`config.mk`:
```
export PLATFORM = asap7
export DESIGN_NAME = adex_step_scheduler
export DESIGN_NICKNAME = d
export VERILOG_FILES = /design/src/rtl/adex_sched_pkg.sv /design/src/rtl/adex_tick_div.sv /design/src/rtl/adex_step_scheduler.sv
export SDC_FILE = /design/constraint.sdc
export NUM_CORES = 1
export LEC_CHECK = 0
export BUFFER_PORTS_ARGS = -buffer_cell BUFx4_ASAP7_75t_R
export CELL_PAD_IN_SITES_DETAIL_PLACEMENT = 1
export CELL_PAD_IN_SITES_GLOBAL_PLACEMENT = 2
export CORE_UTILIZATION = 43
export CORNER = WC
export CTS_CLUSTER_DIAMETER = 25
export DETAILED_ROUTE_END_ITERATION = 10
export GPL_ROUTABILITY_DRIVEN = 0
export PLACE_DENSITY = 0.79
export SYNTH_ARGS = -nofsm -noshare
export SYNTH_HDL_FRONTEND = slang
export SYNTH_SLANG_ARGS = --single-unit
```
`constraint.sdc`:
```
# times in ps, capacitances in fF
create_clock -name clk -period 470 [get_ports clk]
set_input_delay 47 -clock clk [delete_from_list [all_inputs] [get_ports clk]]
set_output_delay 47 -clock clk [all_outputs]
set_load 0.5 [all_outputs]
```
`src/rtl/adex_sched_pkg.sv`:
```
// rtl/adex_sched_pkg.sv - shared types and constants for the AdEx step scheduler
package adex_sched_pkg;

   typedef enum logic [1:0] {
      ST_IDLE,
      ST_ISSUE,
      ST_WAIT_DONE,
      ST_WRITEBACK
   } sched_state_t;

   localparam int STATE_W_DEF = 32;

   // Resting membrane potential, -65 in Q.7
   localparam int V_RESET_Q = -65 * 128;

endpackage

```
`src/rtl/adex_tick_div.sv`:
```
// rtl/adex_tick_div.sv - programmable integration tick divider, period div_cfg+1 clocks
module adex_tick_div (
   input  logic       clk,
   input  logic       rst_n,
   input  logic       run,
   input  logic [7:0] div_cfg,
   output logic       tick
);

   logic [7:0] cnt;

   // >= keeps the counter from running away if div_cfg is lowered mid-count
   assign tick = run && (cnt >= div_cfg);

   always_ff @(posedge clk or negedge rst_n) begin
      if (!rst_n) begin
         cnt <= '0;
      end else if (!run || tick) begin
         cnt <= '0;
      end else begin
         cnt <= cnt + 8'd1;
      end
   end

endmodule

```
`src/rtl/adex_step_scheduler.sv`:
```
// rtl/adex_step_scheduler.sv - round-robin sequencer sharing one AdEx datapath across N state slots
module adex_step_scheduler
   import adex_sched_pkg::*;
#(
   parameter int N_NEURONS = 4,
   parameter int STATE_W   = STATE_W_DEF
) (
   input  logic                         clk,
   input  logic                         rst_n,
   input  logic                         run,
   input  logic [7:0]                   div_cfg,
   input  logic                         cfg_busy,
   input  logic                         soft_clear,
   input  logic                         dp_ready,
   input  logic                         dp_done,
   input  logic [STATE_W-1:0]           dp_v_next,
   input  logic [STATE_W-1:0]           dp_w_next,
   input  logic                         dp_spike,
   output logic                         dp_start,
   output logic [$clog2(N_NEURONS)-1:0] dp_sel,
   output logic [STATE_W-1:0]           dp_v,
   output logic [STATE_W-1:0]           dp_w,
   output logic [N_NEURONS-1:0]         spike_vec,
   output logic [7:0]                   spike_cnt,
   output logic                         frame_done,
   output logic                         overrun,
   output logic                         busy
);

   localparam int                  SEL_W    = $clog2(N_NEURONS);
   localparam logic [SEL_W-1:0]    LAST_SEL = SEL_W'(N_NEURONS - 1);
   localparam logic [STATE_W-1:0]  V_RST    = STATE_W'(V_RESET_Q);

   sched_state_t state, state_nx;

   logic                 tick;
   logic [STATE_W-1:0]   slot_v [N_NEURONS];
   logic [STATE_W-1:0]   slot_w [N_NEURONS];
   logic [STATE_W-1:0]   cap_v, cap_w;
   logic                 cap_spike;
   logic [N_NEURONS-1:0] spike_work, spike_upd;
   logic                 frame_start, clear_now, last_slot;

   adex_tick_div u_div (
      .clk     (clk),
      .rst_n   (rst_n),
      .run     (run),
      .div_cfg (div_cfg),
      .tick    (tick)
   );

   assign clear_now = soft_clear && (state == ST_IDLE);
   assign last_slot = (dp_sel == LAST_SEL);
   assign busy      = (state != ST_IDLE);
   assign dp_v      = slot_v[dp_sel];
   assign dp_w      = slot_w[dp_sel];

   always_ff @(posedge clk or negedge rst_n) begin
      if (!rst_n) begin
         state <= ST_IDLE;
      end else begin
         state <= state_nx;
      end
   end

   always_comb begin
      state_nx    = state;
      dp_start    = 1'b0;
      frame_start = 1'b0;
      frame_done  = 1'b0;
      case (state)
         // soft_clear takes priority over a tick landing in the same cycle
         ST_IDLE: begin
            if (tick && !cfg_busy && !soft_clear) begin
               frame_start = 1'b1;
               state_nx    = ST_ISSUE;
            end
         end
         ST_ISSUE: begin
            if (dp_ready) begin
               dp_start = 1'b1;
               state_nx = ST_WAIT_DONE;
            end
         end
         ST_WAIT_DONE: begin
            if (dp_done) begin
               state_nx = ST_WRITEBACK;
            end
         end
         ST_WRITEBACK: begin
            if (last_slot) begin
               frame_done = 1'b1;
               state_nx   = ST_IDLE;
            end else begin
               state_nx = ST_ISSUE;
            end
         end
         default: state_nx = ST_IDLE;
      endcase
   end

   always_comb begin
      spike_upd         = spike_work;
      spike_upd[dp_sel] = spike_work[dp_sel] | cap_spike;
   end

   always_ff @(posedge clk or negedge rst_n) begin
      if (!rst_n) begin
         dp_sel     <= '0;
         cap_v      <= '0;
         cap_w      <= '0;
         cap_spike  <= 1'b0;
         spike_work <= '0;
         spike_vec  <= '0;
         spike_cnt  <= '0;
         overrun    <= 1'b0;
         for (int i = 0; i < N_NEURONS; i++) begin
            slot_v[i] <= V_RST;
            slot_w[i] <= '0;
         end
      end else begin
         if (clear_now) begin
            overrun <= 1'b0;
            for (int i = 0; i < N_NEURONS; i++) begin
               slot_v[i] <= V_RST;
               slot_w[i] <= '0;
            end
         end else if (tick && state != ST_IDLE) begin
            overrun <= 1'b1;
         end

         if (frame_start) begin
            dp_sel     <= '0;
            spike_work <= '0;
         end

         if (state == ST_WAIT_DONE && dp_done) begin
            cap_v     <= dp_v_next;
            cap_w     <= dp_w_next;
            cap_spike <= dp_spike;
         end

         if (state == ST_WRITEBACK) begin
            slot_v[dp_sel] <= cap_v;
            slot_w[dp_sel] <= cap_w;
            spike_work     <= spike_upd;
            if (cap_spike && spike_cnt != 8'hFF) begin
               spike_cnt <= spike_cnt + 8'd1;
            end
            if (last_slot) begin
               spike_vec <= spike_upd;
            end else begin
               dp_sel <= dp_sel + SEL_W'(1);
            end
         end
      end
   end

endmodule

```
==> impl_summary.md <==
Power and ir drop
The analysis attributes to net switching a power of 0.00123 W. VDD sags by at most roughly 5.0 mV. The switching power as a share of total power is between 30% and 40%. The power share of the sequential group is around 39%.

The internal power of the cells totals approximately 0.0020 W. The share of total power dissipated in the clock network is ~16%. Combinational logic is responsible for ~45% of the overall power.

For this design the ratio of total power to cell area is about 11,000 nW/um^2. For this design the static power due to leakage is 3350 nW.

Worst setup path
The kind of launch point of the worst setup path is a flop. The critical path goes through BUFx3 -> BUFx12f -> BUFx12f -> OA211x2 -> AO21x1 -> BUFx4f. The worst setup path is of the reg2out kind. Data arrives at the worst endpoint at a little under 500 ps. The largest single stage delay on the critical path is just over 100 ps.

STA classifies the critical path endpoint as a primary output. Counting stages on the worst path, the most repeated cell is BUFx12f_ASAP7_75t_R. The slowest stage cell on the critical path is DFFASRHQNx1_ASAP7_75t_R. Tracing the worst setup path back leads to its startpoint at dp_sel[1].

The startpoint of the worst-slack reg-to-reg timing path is dp_sel[1]. In this run the worst path has a maximum fanout of 9. The endpoint required time on the critical path is 423 ps.

Floorplan
The core region is between 500 and 600 sq um. The area of the die is between 600 and 700 sq um. The height of the chip is 25.8 um. The horizontal die dimension is about 26 um.

Pin placement for this block handled between 150 and 200 I/O pins. The initial utilization of the core area, before any placement, comes to around 44%. The site row count is slightly below 90.

Logic synthesis
The average instance in the mapped netlist occupies around 0.17 sq um. Summing every instance area after synthesis gives 244 sq um. The synthesized netlist devotes less than 1% of its cell area to XOR and XNOR gates.

The proportion of register bits with asynchronous set or reset after synthesis is 100%. Yosys attributes the largest share of cell area to DFFASRHQNx1_ASAP7_75t_R (54%), OAI22x1_ASAP7_75t_R (9.6%), AOI22x1_ASAP7_75t_R (5.7%). The number of library cell types mapped by synthesis is 33. After synthesis, the largest family of logic cells by area is compound AO/OA/AOI/OAI gates.

DFFASRHQNx1_ASAP7_75t_R takes more of the synthesized area than any other cell. Among all flip-flop cells after synthesis, the most frequent one is DFFASRHQNx1_ASAP7_75t_R. The portion of the post-synthesis area used by sequential elements is roughly 54%. The fraction of post-synthesis cell area in the top cell type by area is around 54%. The adder-cell share of the synthesized area is less than 1%. The basic-gate share of the synthesized area counting and, or, nand and nor cells is a little under a tenth. The number of synthesized register bits is 350.

After synthesis, the most frequently instantiated cells are DFFASRHQNx1_ASAP7_75t_R (350), OAI22x1_ASAP7_75t_R (161), BUFx2_ASAP7_75t_R (154), AO21x1_ASAP7_75t_R (136), AOI22x1_ASAP7_75t_R (96). Synthesis produced between 1,000 and 1,500 cells. Summing the areas of all compound-gate instances in the mapped netlist gives about 28% of the synthesized area. The total of warnings raised by yosys is 1.

DFFASRHQNx1_ASAP7_75t_R is the most common cell in the netlist.

Status
The final reports fail on setup timing. The run finished, with violations left.

Finish
0 antenna diodes ended up in the layout. The net count of the finished layout is between 2,000 and 2,500. Once layout is done, the placed cells without fillers occupy between 300 and 400 sq um. The post-route netlist has 31.1% of its cells at a drive strength greater than 1. The core utilization of the finished layout is 54.4%. The filler cell count is approximately 3,500. Relative to the synthesized area, the layout overhead comes to 24.5%.

Timing
Setup violations remaining at the end of the flow were counted as 110. Across the routed clock network, the largest skew measured is ~14 ps. The time the final worst path needs with I/O delays and setup is ~540 ps.

The final hold violation count was 0. The number of max-slew violations in the final report is 0. The slew at the pin closest to its max-slew limit is around 260 ps.

Setup repair after global routing could not meet its margin everywhere. Timing would allow up to about 1.9 GHz. In the post-route analysis, the smallest setup slack over all paths is -65.2 ps. Of the available clock period, the critical path in the final layout requires 114%. Headroom to the max-slew limit came out at 20.2%.

Clock network
The clock latency on the worst-skew pair is approximately 130 ps. Clock tree synthesis inserted a total of 21 buffers. The maximum buffer depth of the clock tree is 3.

The clock transition at the registers of the reported paths is roughly 25 ps. The number of H-tree levels is 1. The count of clock tree sinks is between 300 and 400. TritonCTS built the clock tree.

CTS placed an instance of BUFx8_ASAP7_75t_R at the clock tree root.

Placed design
The placed instance area is 273 sq um. The post-DP HPWL is ~3600 um. The number of I/O port buffers is 161.

Route
The iteration-0 DRC count of the detailed router is roughly 430. For this block, the routed nets add up to 6090 um of wire. The first-pass detailed-route iteration total is 4. The average wire length per cell after detail routing is roughly 2.8 um. The via count is between 15,000 and 20,000. In this run the remaining antenna-violating nets after routing total 0. The count of unresolved DRC violations after routing is 0. Dividing the detail-routed via count by the number of cells gives a little under 8.

GRT
The via count of the first global-routing pass was 15,800. Global routing used between 10% and 20% of the available tracks across all layers. Entering global routing, the biggest net connects 78 pins. The first global-routing pass estimated 9270 um of wire.

Global routing finished with a remaining overflow of 0.

Flow run
Max-cap violations in this run came to 0.

Worst hold path
The classification of the worst-slack hold path is in2reg. The hold path startpoint is dp_w_next[23].
-- repair_timing --
item                                   4_1_cts  5_1_grt
hold buffers                               138        1
pin swaps                                   17       21
setup buffers                               12        3
setup endpoints to repair                   67      150
endpoints found under the hold margin      124        1
gates cloned                                22        3
-- cells in the final DEF, fill, tap and decap left out, types with 3 or more instances in the layout --
| master | count |
|---|---|
| DFFASRHQNx1_ASAP7_75t_R | 350 |
| TIEHIx1_ASAP7_75t_R | 350 |
| OAI22x1_ASAP7_75t_R | 161 |
| BUFx2_ASAP7_75t_R | 154 |
| AO21x1_ASAP7_75t_R | 133 |
| BUFx4_ASAP7_75t_R | 100 |
| AOI22x1_ASAP7_75t_R | 96 |
| INVx1_ASAP7_75t_R | 84 |
| OR2x2_ASAP7_75t_R | 73 |
| OAI21x1_ASAP7_75t_R | 71 |
| NOR2x1_ASAP7_75t_R | 68 |
| OA211x2_ASAP7_75t_R | 64 |
| BUFx4f_ASAP7_75t_R | 63 |
| NAND2x1_ASAP7_75t_R | 54 |
| BUFx12f_ASAP7_75t_R | 35 |
| NAND2x2_ASAP7_75t_R | 21 |
| BUFx16f_ASAP7_75t_R | 20 |
| BUFx8_ASAP7_75t_R | 16 |
| BUFx3_ASAP7_75t_R | 15 |
| OR3x1_ASAP7_75t_R | 14 |
| BUFx6f_ASAP7_75t_R | 13 |
| AND3x1_ASAP7_75t_R | 12 |
| OA21x2_ASAP7_75t_R | 9 |
| AND2x2_ASAP7_75t_R | 7 |
| XNOR2x2_ASAP7_75t_R | 7 |
| OR4x1_ASAP7_75t_R | 6 |
| INVx4_ASAP7_75t_R | 5 |
| BUFx5_ASAP7_75t_R | 5 |
| AO32x1_ASAP7_75t_R | 4 |
| AO21x2_ASAP7_75t_R | 4 |
| XOR2x2_ASAP7_75t_R | 3 |
| AND2x4_ASAP7_75t_R | 3 |
-- flip-flops by register name, indices dropped and copies added, names as in the netlist --
| register | cells |
|---|---|
| cap_spike | 1 |
| cap_v | 32 |
| cap_w | 32 |
| dp_sel | 2 |
| overrun | 1 |
| slot_v | 128 |
| slot_w | 128 |
| spike_cnt | 8 |
| spike_vec | 4 |
| spike_work | 4 |
| state | 2 |
| u_div.cnt | 8 |
-- per-stage QoR --
| stage | setup WS (ps) | total power (W) | hold WS [ps] | TNS [ps] | instances |
|---|---|---|---|---|---|
| after floorplan | 55.0 | 0.00222 | 4.16 | 0 | 1792 |
| after global routing | -82.5 | 0.00338 | 2.52 | -6151 | 2212 |
| after global placement | 30.2 | 0.00253 | 64.6 | 0 | 1999 |
| after detailed placement | 24.5 | 0.00254 | 65.9 | 0 | 1999 |
| final | -65.2 | 0.00326 | 9.92 | -4355 | 2212 |
| after CTS | -61.0 | 0.00324 | 3.98 | -3471 | 2207 |
-- critical path: cells and delay by family, from the launching register on --
family                 cells  cell delay, ps
AOI/OAI and AO/OA          2              92
DFF                        1             102
buffers and inverters      4             158
-- final cells by class --
type / instances / area (sq um) / area share (%)
sequential: 350 / 133 / 43.7
multi-input combinational: 821 / 94.0 / 31.0
clock inverter: 5 / 0.452 / 0.149
clock buffer: 31 / 7.98 / 2.63
timing repair buffer: 393 / 43.6 / 14.4
tie: 350 / 15.3 / 5.05
inverter: 87 / 4.05 / 1.34
timing repair inverter: 1 / 0.190 / 0.0625
tap: 174 / 5.07 / 1.67
-- worst paths after layout --
kind,end,slack [ps],cells past startpoint
min,cap_w[23],10,4
min in group asynchronous,cap_v[22],29,5
max,dp_v[12],-65,6
max in group asynchronous,slot_v[95],330,5
max reg2reg,slot_w[113],-32,9
min reg2reg,slot_w[38],81,1
-- routing by layer --
metal / GRT usage (%) / vias to the layer above / wire length (um)
M5: 1.66 / 0 / 124
M4: 1.82 / 122 / 537
M3: 21.9 / 962 / 2990
M6: 0 / 0 / 0
M7: 0 / - / 0
M2: 27.7 / 10300 / 2440
M1: - / 5803 / -
-- power by group through the flow --
stage               combinational, W  sequential, W  clock, W
CTS                          0.00146        0.00125  0.000529
detailed placement           0.00128        0.00126         0
floorplan                    0.00112        0.00110         0
global placement             0.00127        0.00126         0
global route                 0.00155        0.00127  0.000548
finish                       0.00148        0.00126  0.000523
-- cell families (layout without fill, tap and decap cells) --
family	after synthesis	count (layout)
flops	350	350
other cells	1	350
buf+inv	271	517
fa+ha+maj	2	2
compound gates	547	547
xor+xnor	10	10
simple gates	262	262
(Power assumes the default switching activity.)
